===== src/rtl/time_set_editor_pkg.sv =====
// Shared definitions for the watch time editor: FSM states, cursor
// positions and the per-digit maxima used by the increment logic.
package time_set_editor_pkg;

  typedef enum logic [1:0] {
    S_IDLE   = 2'd0,
    S_LOAD   = 2'd1,
    S_EDIT   = 2'd2,
    S_COMMIT = 2'd3
  } state_t;

  localparam logic [1:0] CUR_H1 = 2'd3;
  localparam logic [1:0] CUR_H0 = 2'd2;
  localparam logic [1:0] CUR_M1 = 2'd1;
  localparam logic [1:0] CUR_M0 = 2'd0;

  localparam logic [3:0] MAX_H1    = 4'd2;
  localparam logic [3:0] MAX_H0_20 = 4'd3;  // hour0 limit while hour1 == 2
  localparam logic [3:0] MAX_H0    = 4'd9;
  localparam logic [3:0] MAX_M1    = 4'd5;
  localparam logic [3:0] MAX_M0    = 4'd9;

  // Increment a BCD digit, wrapping to 0 once it reaches (or exceeds) its max.
  function automatic logic [3:0] wrap_inc(input logic [3:0] d, input logic [3:0] max_val);
    return (d >= max_val) ? 4'd0 : d + 4'd1;
  endfunction

endpackage


===== src/rtl/time_set_editor_button_debounce.sv =====
// Raw button conditioning: two-flop synchroniser, level debounce that needs
// DEB_CYCLES consecutive differing samples before accepting a new level, and
// a rising-edge detector producing a single-cycle pulse per accepted press.
module time_set_editor_button_debounce #(
  parameter int DEB_CYCLES = 4
) (
  input  logic clk,
  input  logic reset,
  input  logic btn_raw,
  output logic pulse
);

  localparam int CW = $clog2(DEB_CYCLES + 1);
  localparam logic [CW-1:0] CNT_LOAD = CW'(DEB_CYCLES - 1);

  logic          sync1;
  logic          sync2;
  logic          level;
  logic          level_q;
  logic [CW-1:0] cnt;

  // Bring the asynchronous button into the clk domain.
  always_ff @(posedge clk) begin
    if (reset) begin
      sync1 <= 1'b0;
      sync2 <= 1'b0;
    end else begin
      sync1 <= btn_raw;
      sync2 <= sync1;
    end
  end

  // Down-count differing samples; any sample matching the accepted level rearms the timer.
  always_ff @(posedge clk) begin
    if (reset) begin
      cnt   <= '0;
      level <= 1'b0;
    end else if (sync2 == level) begin
      cnt <= CNT_LOAD;
    end else if (cnt == '0) begin
      level <= sync2;
      cnt   <= CNT_LOAD;
    end else begin
      cnt <= cnt - 1'b1;
    end
  end

  // Remember the previous accepted level for edge detection.
  always_ff @(posedge clk) begin
    if (reset) level_q <= 1'b0;
    else       level_q <= level;
  end

  assign pulse = level & ~level_q;

endmodule


===== src/rtl/time_set_editor.sv =====
// Watch time editor: captures the running time on entering edit mode, lets
// the user step a cursor across HH:MM and bump the digit under it within its
// legal range, blinks the selected digit, and pulses load on leaving edit.
//
//   state  | meaning
//   IDLE   | not editing, St_* hold last edited value
//   LOAD   | copy running time into St_*, cursor to hour1
//   EDIT   | buttons move cursor / increment digits, blink runs
//   COMMIT | one-cycle load pulse, watch adopts St_*
module time_set_editor
  import time_set_editor_pkg::*;
#(
  parameter int DEB_CYCLES = 4,
  parameter int BLINK_DIV  = 8
) (
  input  logic       clk,
  input  logic       reset,
  input  logic       setValue,
  input  logic       nextd,
  input  logic       upTime,
  input  logic       resetTime,
  input  logic [3:0] cur_h1,
  input  logic [3:0] cur_h0,
  input  logic [3:0] cur_m1,
  input  logic [3:0] cur_m0,
  output logic [3:0] St_hour1,
  output logic [3:0] St_hour0,
  output logic [3:0] St_min1,
  output logic [3:0] St_min0,
  output logic [1:0] cursor,
  output logic       blink,
  output logic       editing,
  output logic       load
);

  localparam int BW = $clog2(BLINK_DIV + 1);
  localparam logic [BW-1:0] BLINK_LOAD = BW'(BLINK_DIV - 1);

  state_t        state_q;
  state_t        state_d;
  logic          up_pulse;
  logic          next_pulse;
  logic          edit_act;
  logic          do_clear;
  logic          do_up;
  logic          do_next;
  logic [3:0]    h1_n;
  logic [3:0]    h0_n;
  logic [3:0]    m1_n;
  logic [3:0]    m0_n;
  logic [BW-1:0] blink_cnt;
  logic          blink_q;

  time_set_editor_button_debounce #(.DEB_CYCLES(DEB_CYCLES)) u_deb_next (
    .clk     (clk),
    .reset   (reset),
    .btn_raw (nextd),
    .pulse   (next_pulse)
  );

  time_set_editor_button_debounce #(.DEB_CYCLES(DEB_CYCLES)) u_deb_up (
    .clk     (clk),
    .reset   (reset),
    .btn_raw (upTime),
    .pulse   (up_pulse)
  );

  // State register.
  always_ff @(posedge clk) begin
    if (reset) state_q <= S_IDLE;
    else       state_q <= state_d;
  end

  // Next-state decode.
  always_comb begin
    state_d = state_q;
    case (state_q)
      S_IDLE:   if (setValue) state_d = S_LOAD;
      S_LOAD:   state_d = S_EDIT;
      S_EDIT:   if (!setValue) state_d = S_COMMIT;
      S_COMMIT: state_d = S_IDLE;
      default:  state_d = S_IDLE;
    endcase
  end

  assign editing  = (state_q == S_EDIT);
  assign load     = (state_q == S_COMMIT);
  // Button activity only counts while staying in EDIT; resetTime overrides both buttons.
  assign edit_act = editing && setValue;
  assign do_clear = edit_act && resetTime;
  assign do_up    = edit_act && !resetTime && up_pulse;
  assign do_next  = edit_act && !resetTime && next_pulse;

  // Incremented digit set for the current cursor, including the hour0 clamp.
  always_comb begin
    h1_n = St_hour1;
    h0_n = St_hour0;
    m1_n = St_min1;
    m0_n = St_min0;
    case (cursor)
      CUR_H1: begin
        h1_n = wrap_inc(St_hour1, MAX_H1);
        if (h1_n == MAX_H1 && St_hour0 > MAX_H0_20) h0_n = MAX_H0_20;
      end
      CUR_H0:  h0_n = wrap_inc(St_hour0, (St_hour1 == MAX_H1) ? MAX_H0_20 : MAX_H0);
      CUR_M1:  m1_n = wrap_inc(St_min1, MAX_M1);
      CUR_M0:  m0_n = wrap_inc(St_min0, MAX_M0);
      default: ;
    endcase
  end

  // Digit and cursor registers.
  always_ff @(posedge clk) begin
    if (reset) begin
      St_hour1 <= '0;
      St_hour0 <= '0;
      St_min1  <= '0;
      St_min0  <= '0;
      cursor   <= CUR_H1;
    end else if (state_q == S_LOAD) begin
      St_hour1 <= cur_h1;
      St_hour0 <= cur_h0;
      St_min1  <= cur_m1;
      St_min0  <= cur_m0;
      cursor   <= CUR_H1;
    end else if (do_clear) begin
      St_hour1 <= '0;
      St_hour0 <= '0;
      St_min1  <= '0;
      St_min0  <= '0;
      cursor   <= CUR_H1;
    end else begin
      if (do_up) begin
        St_hour1 <= h1_n;
        St_hour0 <= h0_n;
        St_min1  <= m1_n;
        St_min0  <= m0_n;
      end
      // Cursor moves after the increment has used the old position; 0 wraps to 3.
      if (do_next) cursor <= cursor - 2'd1;
    end
  end

  // Blink half-period timer; restarts on any button pulse so the edited digit stays visible.
  always_ff @(posedge clk) begin
    if (reset) begin
      blink_cnt <= '0;
      blink_q   <= 1'b0;
    end else if (!editing) begin
      blink_cnt <= BLINK_LOAD;
      blink_q   <= 1'b0;
    end else if (up_pulse || next_pulse) begin
      blink_cnt <= BLINK_LOAD;
      blink_q   <= 1'b0;
    end else if (blink_cnt == '0) begin
      blink_cnt <= BLINK_LOAD;
      blink_q   <= ~blink_q;
    end else begin
      blink_cnt <= blink_cnt - 1'b1;
    end
  end

  assign blink = blink_q & editing;

endmodule


===== config.mk =====
export PLATFORM = asap7
export DESIGN_NAME = time_set_editor
export DESIGN_NICKNAME = d
export VERILOG_FILES = /design/src/rtl/time_set_editor_pkg.sv /design/src/rtl/time_set_editor_button_debounce.sv /design/src/rtl/time_set_editor.sv
export SDC_FILE = /design/constraint.sdc
export NUM_CORES = 1
export LEC_CHECK = 0
export ABC_AREA = 1
export BUFFER_PORTS_ARGS = -buffer_cell BUFx2_ASAP7_75t_R
export CAP_MARGIN = 20
export CORE_ASPECT_RATIO = 1.4
export CORE_MARGIN = 1
export CORE_UTILIZATION = 50
export CORNER = BC
export DETAILED_ROUTE_END_ITERATION = 16
export GPL_ROUTABILITY_DRIVEN = 0
export PLACE_DENSITY = 0.74
export RECOVER_POWER = 50
export SLEW_MARGIN = 10
export SYNTH_ARGS = -nofsm -noshare
export SYNTH_HDL_FRONTEND = slang
export SYNTH_SLANG_ARGS = --single-unit

===== constraint.sdc =====
# times in ps, capacitances in fF
create_clock -name clk -period 255 [get_ports clk]
set_input_delay 51 -clock clk [delete_from_list [all_inputs] [get_ports clk]]
set_output_delay 51 -clock clk [all_outputs]
set_load 1 [all_outputs]

==> impl_results.html, run 1 <==
<table>
<tr><th>Metric</th><th>Value</th></tr>
<tr><th colspan="2">Outcome</th></tr>
<tr><td>Status</td><td>complete, no violations</td></tr>
<tr><th colspan="2">Timing</th></tr>
<tr><td>Hold Worst Slack</td><td>roughly 18 ps</td></tr>
<tr><td>Post-Route Setup TNS</td><td>0 ps</td></tr>
<tr><td>Fraction of the cycle the final worst path needs</td><td>0.888</td></tr>
<tr><td>Worst slew pin tran</td><td>roughly 99 ps</td></tr>
<tr><td>Post-route minimum period</td><td>roughly 230 ps</td></tr>
<tr><td>Layout Skew</td><td>roughly 3.7 ps</td></tr>
<tr><td>Relative slew slack</td><td>0.691</td></tr>
<tr><td>Finish-stage setup viols</td><td>0</td></tr>
<tr><td>Max-slew violations</td><td>0</td></tr>
<tr><td>Number of failing hold endpoints at the final stage</td><td>0</td></tr>
<tr><td>Peak clock frequency supported by timing</td><td>4.41 GHz</td></tr>
<tr><td>Unrepaired setup endpoints after global routing</td><td>no</td></tr>
<tr><th colspan="2">Finish</th></tr>
<tr><td>Fraction of layout cells with a size suffix above 1</td><td>0.343</td></tr>
<tr><td>Signed area change from the synthesized netlist to the final layout</td><td>19.7%</td></tr>
<tr><td>Number of standard cells in the layout, taps in and fillers out</td><td>approximately 370</td></tr>
<tr><td>Number of antenna cells inserted</td><td>0</td></tr>
<tr><td>Nets</td><td>~320</td></tr>
<tr><th colspan="2">Synth</th></tr>
<tr><td>Share of the synthesized area in compound gates (AO/OA/AOI/OAI)</td><td>0.232</td></tr>
<tr><td>Post-Synthesis Net Count</td><td>about 280</td></tr>
<tr><td>Share of synthesized area occupied by flip-flops and latches</td><td>0.360</td></tr>
<tr><td>Synth Flop Type</td><td>DFFHQNx1</td></tr>
<tr><td>Yosys Warn Count</td><td>1</td></tr>
<tr><td>Xor and xnor area share after synthesis</td><td>0.0457</td></tr>
<tr><td>Main combinational cell family by area after synthesis</td><td>simple AND/OR/NAND/NOR gates</td></tr>
<tr><td>Mean instance size in the synthesized netlist</td><td>0.124 um^2</td></tr>
<tr><td>Synth Register Bits</td><td>39</td></tr>
<tr><td>Synth Instances</td><td>about 250</td></tr>
<tr><td>Proportion of synthesized flip-flops having asynchronous set or reset</td><td>0</td></tr>
<tr><td>Synthesized-area fraction occupied by and/or/nand/nor cells</td><td>0.285</td></tr>
<tr><td>Netlist area before placement</td><td>roughly 32 um^2</td></tr>
<tr><td>Adder-cell area share of the yosys netlist</td><td>0</td></tr>
<tr><td>Number of unique standard cell types used by synthesis</td><td>28</td></tr>
<tr><th colspan="2">Clock network</th></tr>
<tr><td>Clock Pin Slew Worst Setup and Hold Paths</td><td>about 32 ps</td></tr>
<tr><td>Depth of the CTS H-tree</td><td>2</td></tr>
<tr><td>Setup bufs post-CTS</td><td>0</td></tr>
<tr><td>Skew-Pair Late Insertion Delay</td><td>a little over 40 ps</td></tr>
<tr><td>Total clock sinks</td><td>39</td></tr>
<tr><td>Number of hold buffers added after CTS</td><td>0</td></tr>
<tr><td>Number of buffers added by the clock tree synthesis step</td><td>5</td></tr>
<tr><td>Buffer type at the clock tree root</td><td>BUFx2</td></tr>
<tr><td>Count of cells resized by post-cts repair</td><td>0</td></tr>
<tr><td>Maximum count of clock buffers along a single path</td><td>2</td></tr>
<tr><td>TritonCTS clock tree</td><td>done</td></tr>
<tr><th colspan="2">Critical path</th></tr>
<tr><td>Worst-case register-to-register setup slack</td><td>between 20 and 30 ps</td></tr>
<tr><td>Highest fanout seen on the critical path</td><td>9</td></tr>
<tr><td>Critical path data required time</td><td>~290 ps</td></tr>
<tr><td>Crit path arrival time</td><td>between 200 and 300 ps</td></tr>
<tr><td>Worst Path Buf+Inv</td><td>3</td></tr>
<tr><td>Classification of the worst setup path</td><td>flop to flop</td></tr>
<tr><td>Capturing point of the worst reg2reg path</td><td>St_hour0[0]</td></tr>
<tr><td>Longest individual stage delay on the worst path</td><td>~62 ps</td></tr>
<tr><td>Worst path cell trace</td><td>INVx4, NAND2x2, OAI21x1, BUFx3, NOR2x1, AOI21x1, INVx3, NOR2x1, NOR2x1</td></tr>
<tr><td>Worst Setup End Kind</td><td>flop</td></tr>
<tr><td>Critical Path Start Type</td><td>flop</td></tr>
<tr><td>Startpoint of the lowest-slack register-to-register path</td><td>state_q[0]</td></tr>
<tr><td>Cell occurring most often along the worst timing path</td><td>NOR2x1</td></tr>
<tr><td>Number of cells on the worst reg-to-reg path</td><td>9</td></tr>
<tr><td>Standard cell with the maximum stage delay on the critical path</td><td>DFFHQNx1</td></tr>
<tr><td>Top delay family on crit path</td><td>flip-flops</td></tr>
<tr><th colspan="2">Floorplan</th></tr>
<tr><td>Number of standard-cell rows in the floorplan</td><td>34</td></tr>
<tr><td>Count of boundary I/O pins</td><td>43</td></tr>
<tr><td>Starting Density</td><td>0.518</td></tr>
<tr><td>Placeable core region</td><td>61.0 um^2</td></tr>
<tr><td>Vertical extent of the die</td><td>between 10 and 15 um</td></tr>
<tr><td>Horizontal die dimension</td><td>between 8 and 9 um</td></tr>
<tr><td>Floorplan die area</td><td>99.5 um^2</td></tr>
<tr><th colspan="2">Global route</th></tr>
<tr><td>Number of global-route vias before repair</td><td>~2.1k</td></tr>
<tr><td>Largest net degree at the start of global routing</td><td>19</td></tr>
<tr><td>Total Routing Usage GR</td><td>0.0694</td></tr>
<tr><td>Leftover overflow at the end of global routing</td><td>0</td></tr>
<tr><td>Wire length of the first global-routing pass</td><td>approximately 900 um</td></tr>
<tr><th colspan="2">Power</th></tr>
<tr><td>Lkg Pwr</td><td>0.0233 uW</td></tr>
<tr><td>Power density normalized to cell area</td><td>around 19000 mW/mm^2</td></tr>
<tr><td>Peak supply drop</td><td>4.60 mV</td></tr>
<tr><th colspan="2">Worst hold path</th></tr>
<tr><td>Class of the worst hold path</td><td>primary input to flop</td></tr>
<tr><td>End of the worst hold path</td><td>u_deb_up.sync1</td></tr>
<tr><td>Depth of the worst hold-timing path</td><td>2</td></tr>
<tr><td>Beginning of the worst hold path</td><td>upTime</td></tr>
<tr><th colspan="2">Routing</th></tr>
<tr><td>Top metal layer carrying routed signals</td><td>M5</td></tr>
<tr><td>M4 Wirelength</td><td>37 um</td></tr>
<tr><td>Number of vias after detailed routing</td><td>between 2k and 2.5k</td></tr>
<tr><td>Vias per cell</td><td>roughly 5.7</td></tr>
<tr><td>DR WL/cell</td><td>approximately 1.5 um</td></tr>
<tr><td>DRT Wirelength</td><td>approximately 540 um</td></tr>
<tr><td>M3 layer wire length in the routed design</td><td>between 200 and 300 um</td></tr>
<tr><td>DRT antenna net count</td><td>0</td></tr>
<tr><td>Initial DRC count</td><td>28</td></tr>
<tr><td>Number of detailed-routing iterations run before antenna repair</td><td>2</td></tr>
<tr><td>Detailed-routing wirelength on M2</td><td>~190 um</td></tr>
<tr><td>DRC violation count after routing</td><td>0</td></tr>
<tr><th colspan="2">Placement</th></tr>
<tr><td>Port Buffers</td><td>42</td></tr>
<tr><td>Post-detail-place hpwl</td><td>about 450 um</td></tr>
<tr><td>Placed instance count</td><td>363</td></tr>
<tr><th colspan="2">Flow run</th></tr>
<tr><td>Count of max-cap constraint violations</td><td>0</td></tr>
</table>
==> sequential cells by signal (all words and copies together), names as in the netlist, 2 cells and up <==
| name | cells |
|---|---|
| state_q | 2 |
| u_deb_up.cnt | 3 |
| St_hour0 | 4 |
| blink_cnt | 4 |
| St_min0 | 4 |
| St_min1 | 4 |
| u_deb_next.cnt | 3 |
| cursor | 2 |
| St_hour1 | 4 |
==> cell usage in the layout (no fill, tap or decap) <==
cell type	n
BUFx3	3
INVx3	2
OAI21x1	15
NAND2x2	1
XNOR2x2	6
OR3x1	2
DFFHQNx1	39
AO21x1	7
BUFx24	2
INVx6	1
NAND3x2	1
OA21x2	18
NAND2x1	25
INVx1	36
AND4x1	4
OA211x2	2
BUFx2	48
AOI21x1	15
INVx2	2
AND2x2	13
OAI22x1	5
AOI22x1	3
OR5x1	1
NOR3x1	2
NOR2x1	33
NOR2x2	1
AND3x1	10
INVx4	1
XOR2x2	3
NAND3x1	2
==> worst register-to-register path, stage delays in order, from the launching register on <==
cell and delay (ps):
DFFHQNx1 62, INVx4 17, NAND2x2 22, OAI21x1 28, BUFx3 26, NOR2x1 11
AOI21x1 20, INVx3 15, NOR2x1 11, NOR2x1 9
==> metal layers <==
layer | vias to the layer above | track usage
M7 | - | 0
M6 | 0 | 0
M5 | 0 | 0.0261
M4 | 28 | 0.0263
M3 | 76 | 0.157
M2 | 1091 | 0.125
M1 | 913 | -
==> how the worst max path moves through the flow <==
| stage | end | cells after the start | startpoint |
|---|---|---|---|
| floorplan | St_min1[3] | 7 | state_q[0] |
| global placement | St_hour0[3] | 9 | state_q[0] |
| detailed placement | St_hour0[2] | 9 | state_q[0] |
| CTS | St_hour0[2] | 9 | state_q[0] |
| global route | St_hour0[0] | 9 | state_q[0] |
| finish | St_hour0[0] | 9 | state_q[0] |
==> final cells by class <==
type                            count  area, um^2
Clock buffer                        7        1.24
Clock inverter                      1       0.117
Fill cell                         338        23.1
Inverter                           41        1.92
Multi-Input combinational cell    169        17.8
Sequential cell                    39        11.4
Tap cell                           68        1.98
Timing Repair Buffer               46        3.40
==> cell families after synthesis <==
logic type,Yosys count
AOI/OAI and AO/OA,65
xor gates and xnor gates,9
buffers and inverters,46
DFF,39
and+or+nand+nor,95
==> cell usage after synthesis (2+ instances only) <==
library cell  number  area, um^2
DFFHQNx1          39        11.4
INVx1             36        1.57
NOR2x1            33        2.89
NAND2x1           25        2.19
OA21x2            18        1.84
AOI21x1           15        1.75
OAI21x1           15        1.75
AND2x2            13        1.14
AND3x1            10       0.875
AO21x1             7       0.612
XNOR2x2            6       0.962
OAI22x1            5       0.729
AND4x1             4       0.408
AOI22x1            3       0.437
BUFx2              3       0.219
XOR2x2             3       0.481
BUFx6f             2       0.292
INVx2              2       0.117
INVx3              2       0.146
NAND3x1            2       0.321
NOR3x1             2       0.321
OA211x2            2       0.233
OR3x1              2       0.175
==> power by group <==
| group | switching [uW] | leakage, uW | total [uW] | internal, uW |
|---|---|---|---|---|
| Clock | 90.5 | 0.00123 | 226 | 135 |
| Combinational | 110 | 0.0159 | 201 | 90.6 |
| Sequential | 22.7 | 0.00620 | 280 | 257 |
==> through the flow <==
step                instance area [um^2]   util  total power, uW  setup WS [ps]
floorplan                           31.6      -              455           47.9
global placement                    36.6  0.599              490           31.4
detailed placement                  36.6  0.599              491           27.8
CTS                                 37.9  0.622              711           27.6
global route                        37.8  0.621              727           20.0
finish                              37.8  0.621              707           28.4
No activity file was read; power rests on OpenSTA's default activity.
==> run 2, diff against run 1 <==
Settings changed: CORE_MARGIN 1 to 2.
==> impl_results.html, run 2 (synthesis results as in run 1) <==
<table>
<tr><th>Metric</th><th>Value</th></tr>
<tr><th colspan="2">Critical path</th></tr>
<tr><td>Capturing point of the worst reg2reg path</td><td>St_min0[2]</td></tr>
<tr><td>Worst-case register-to-register setup slack</td><td>19 ps (-9 ps)</td></tr>
<tr><td>Standard cell with the maximum stage delay on the critical path</td><td>DFFHQNx1</td></tr>
<tr><td>Worst path cell trace</td><td>INVx4, NAND2x2, OAI21x1, BUFx3, AOI21x1, INVx2, NAND2x1, AOI21x1</td></tr>
<tr><td>Critical Path Start Type</td><td>flop</td></tr>
<tr><td>Number of cells on the worst reg-to-reg path</td><td>8 (-1)</td></tr>
<tr><td>Startpoint of the lowest-slack register-to-register path</td><td>state_q[0]</td></tr>
<tr><td>Crit path arrival time</td><td>275 ps (+16 ps)</td></tr>
<tr><td>Critical path data required time</td><td>294 ps (+7 ps)</td></tr>
<tr><td>Longest individual stage delay on the worst path</td><td>62 ps (about the same)</td></tr>
<tr><td>Highest fanout seen on the critical path</td><td>9 (unchanged)</td></tr>
<tr><td>Classification of the worst setup path</td><td>flop to flop</td></tr>
<tr><td>Worst Setup End Kind</td><td>flop</td></tr>
<tr><td>Cell occurring most often along the worst timing path</td><td>AOI21x1</td></tr>
<tr><th colspan="2">Timing</th></tr>
<tr><td>Worst setup slack after layout</td><td>19.4 ps (-9.08 ps)</td></tr>
<tr><td>Finish-stage setup viols</td><td>0 (unchanged)</td></tr>
<tr><td>Relative slew slack</td><td>0.786 (+0.0948)</td></tr>
<tr><td>Max-slew violations</td><td>0 (unchanged)</td></tr>
<tr><td>Hold Worst Slack</td><td>19.7 ps (+1.64 ps)</td></tr>
<tr><td>Peak clock frequency supported by timing</td><td>4.24 GHz (-3.9%)</td></tr>
<tr><td>Post-route minimum period</td><td>236 ps (+9.08 ps)</td></tr>
<tr><td>Number of failing hold endpoints at the final stage</td><td>0 (unchanged)</td></tr>
<tr><td>Unrepaired setup endpoints after global routing</td><td>no</td></tr>
<tr><td>Worst slew pin tran</td><td>68.6 ps (-30.3 ps)</td></tr>
<tr><td>Layout Skew</td><td>3.31 ps (-0.436 ps)</td></tr>
<tr><td>Post-Route Setup TNS</td><td>0 ps (unchanged)</td></tr>
<tr><td>Fraction of the cycle the final worst path needs</td><td>0.924 (+0.0356)</td></tr>
<tr><th colspan="2">Global route</th></tr>
<tr><td>Number of global-route vias before repair</td><td>2153 (+0.28%)</td></tr>
<tr><td>Wire length of the first global-routing pass</td><td>937 um (+4.2%)</td></tr>
<tr><td>Total Routing Usage GR</td><td>0.0505 (-0.0189)</td></tr>
<tr><td>Largest net degree at the start of global routing</td><td>15 (-4)</td></tr>
<tr><td>Leftover overflow at the end of global routing</td><td>0 (unchanged)</td></tr>
<tr><th colspan="2">Finish</th></tr>
<tr><td>Filler cell count in the final layout</td><td>368 (+8.9%)</td></tr>
<tr><td>Fraction of layout cells with a size suffix above 1</td><td>0.343 (unchanged)</td></tr>
<tr><td>Nets</td><td>324 (unchanged)</td></tr>
<tr><td>Design Area, Final</td><td>37.2 um^2 (-1.6%)</td></tr>
<tr><td>Most frequent cells in the layout</td><td>BUFx2, DFFHQNx1, INVx1, NOR2x1, NAND2x1</td></tr>
<tr><td>Number of antenna cells inserted</td><td>0 (unchanged)</td></tr>
<tr><td>Commonest non-fill, non-tap cell in the layout</td><td>BUFx2</td></tr>
<tr><td>Signed area change from the synthesized netlist to the final layout</td><td>17.8%</td></tr>
<tr><th colspan="2">Worst hold path</th></tr>
<tr><td>Depth of the worst hold-timing path</td><td>2 (unchanged)</td></tr>
<tr><td>End of the worst hold path</td><td>u_deb_up.sync1</td></tr>
<tr><td>Class of the worst hold path</td><td>primary input to flop</td></tr>
<tr><td>Beginning of the worst hold path</td><td>upTime</td></tr>
<tr><th colspan="2">Clock network</th></tr>
<tr><td>Count of cells resized by post-cts repair</td><td>0 (unchanged)</td></tr>
<tr><td>TritonCTS clock tree</td><td>done</td></tr>
<tr><td>Total clock sinks</td><td>39 (unchanged)</td></tr>
<tr><td>Maximum count of clock buffers along a single path</td><td>2 (unchanged)</td></tr>
<tr><td>Number of buffers added by the clock tree synthesis step</td><td>5 (unchanged)</td></tr>
<tr><td>Skew-Pair Late Insertion Delay</td><td>41 ps (about the same)</td></tr>
<tr><td>Setup bufs post-CTS</td><td>0 (unchanged)</td></tr>
<tr><td>Clock Pin Slew Worst Setup and Hold Paths</td><td>29 ps (-3 ps)</td></tr>
<tr><td>Depth of the CTS H-tree</td><td>2 (unchanged)</td></tr>
<tr><td>Buffer type at the clock tree root</td><td>BUFx2</td></tr>
<tr><td>Number of hold buffers added after CTS</td><td>0 (unchanged)</td></tr>
<tr><th colspan="2">Floorplan</th></tr>
<tr><td>Floorplan die area</td><td>144 um^2 (+44%)</td></tr>
<tr><td>Number of standard-cell rows in the floorplan</td><td>34 (unchanged)</td></tr>
<tr><td>Starting Density</td><td>0.518 (unchanged)</td></tr>
<tr><td>Count of boundary I/O pins</td><td>43 (unchanged)</td></tr>
<tr><td>Placeable core region</td><td>61.0 um^2 (unchanged)</td></tr>
<tr><td>Horizontal die dimension</td><td>10.7 um (+23%)</td></tr>
<tr><td>Vertical extent of the die</td><td>13.4 um (+18%)</td></tr>
<tr><th colspan="2">Placement</th></tr>
<tr><td>Port Buffers</td><td>42 (unchanged)</td></tr>
<tr><td>Worst slack, placed</td><td>17.9 ps (-9.95 ps)</td></tr>
<tr><td>Post-detail-place hpwl</td><td>475 um (+6.6%)</td></tr>
<tr><td>Placed inst area</td><td>36.5 um^2 (-0.16%)</td></tr>
<tr><th colspan="2">Outcome</th></tr>
<tr><td>Status</td><td>complete, no violations</td></tr>
<tr><th colspan="2">Routing</th></tr>
<tr><td>DRT Wirelength</td><td>569 um (+5.2%)</td></tr>
<tr><td>DR WL/cell</td><td>1.53 um (+5.2%)</td></tr>
<tr><td>Initial DRC count</td><td>37 (+32%)</td></tr>
<tr><td>DRC violation count after routing</td><td>0 (unchanged)</td></tr>
<tr><td>Number of vias after detailed routing</td><td>2158 (+2.4%)</td></tr>
<tr><td>Vias per cell</td><td>5.82 (+2.4%)</td></tr>
<tr><td>DRT antenna net count</td><td>0 (unchanged)</td></tr>
<tr><td>Number of detailed-routing iterations run before antenna repair</td><td>2 (unchanged)</td></tr>
<tr><th colspan="2">Flow run</th></tr>
<tr><td>Count of max-cap constraint violations</td><td>0 (unchanged)</td></tr>
<tr><th colspan="2">Power</th></tr>
<tr><td>Lkg Pwr</td><td>0.0226 uW (-3.0%)</td></tr>
<tr><td>Peak supply drop</td><td>3.22 mV (-30%)</td></tr>
<tr><td>Power density normalized to cell area</td><td>16800 mW/mm^2 (-10%)</td></tr>
</table>
run 2: routing by layer:
| metal | routed length (um) | vias up | track usage |
|---|---|---|---|
| M7 | 0 | - | 0 |
| M2 | 203 | 1134 | 0.0962 |
| M3 | 289 | 82 | 0.105 |
| M6 | 0 | 0 | 0 |
| M1 | - | 913 | - |
| M4 | 41 | 29 | 0.0195 |
| M5 | 35 | 0 | 0.0246 |
run 2: report_power, final:
group | switching, uW | internal (uW)
Clock | 85.9 | 59.2
Combinational | 111 | 89.4
Sequential | 22.1 | 257
run 2: final cells by class:
class	instances	area, um^2	area share
clock buffers	6	0.598	0.0161
flip-flops and latches	39	11.4	0.305
multi-input cells	169	17.8	0.478
inverters	41	1.92	0.0517
clock inverters	2	0.175	0.00470
well taps	68	1.98	0.0532
repair buffers	46	3.38	0.0908
run 2: worst max path at each step:
stage,startpoint,end,slack [ps],depth (start not counted)
floorplan,state_q[0],St_min1[3],48,7
global placement,state_q[0],St_min0[2],21,8
detailed placement,state_q[0],St_min0[2],18,8
CTS,state_q[0],St_min0[2],22,8
global route,state_q[0],St_min0[2],12,8
finish,state_q[0],St_min0[2],19,8
run 2: stage by stage:
step / instances / power (uW) / utilization
after floorplan: 254 / 455 / -
after global placement: 363 / 490 / 0.599
after detailed placement: 363 / 491 / 0.599
after CTS: 371 / 628 / 0.611
after global routing: 371 / 646 / 0.611
final: 371 / 625 / 0.611
run 2: critical path: cells and delay by family, from the launching register on:
family / cells / cell delay [ps]
buf+inv: 3 / 63
simple gates: 2 / 35
flops: 1 / 62
compound gates: 3 / 70
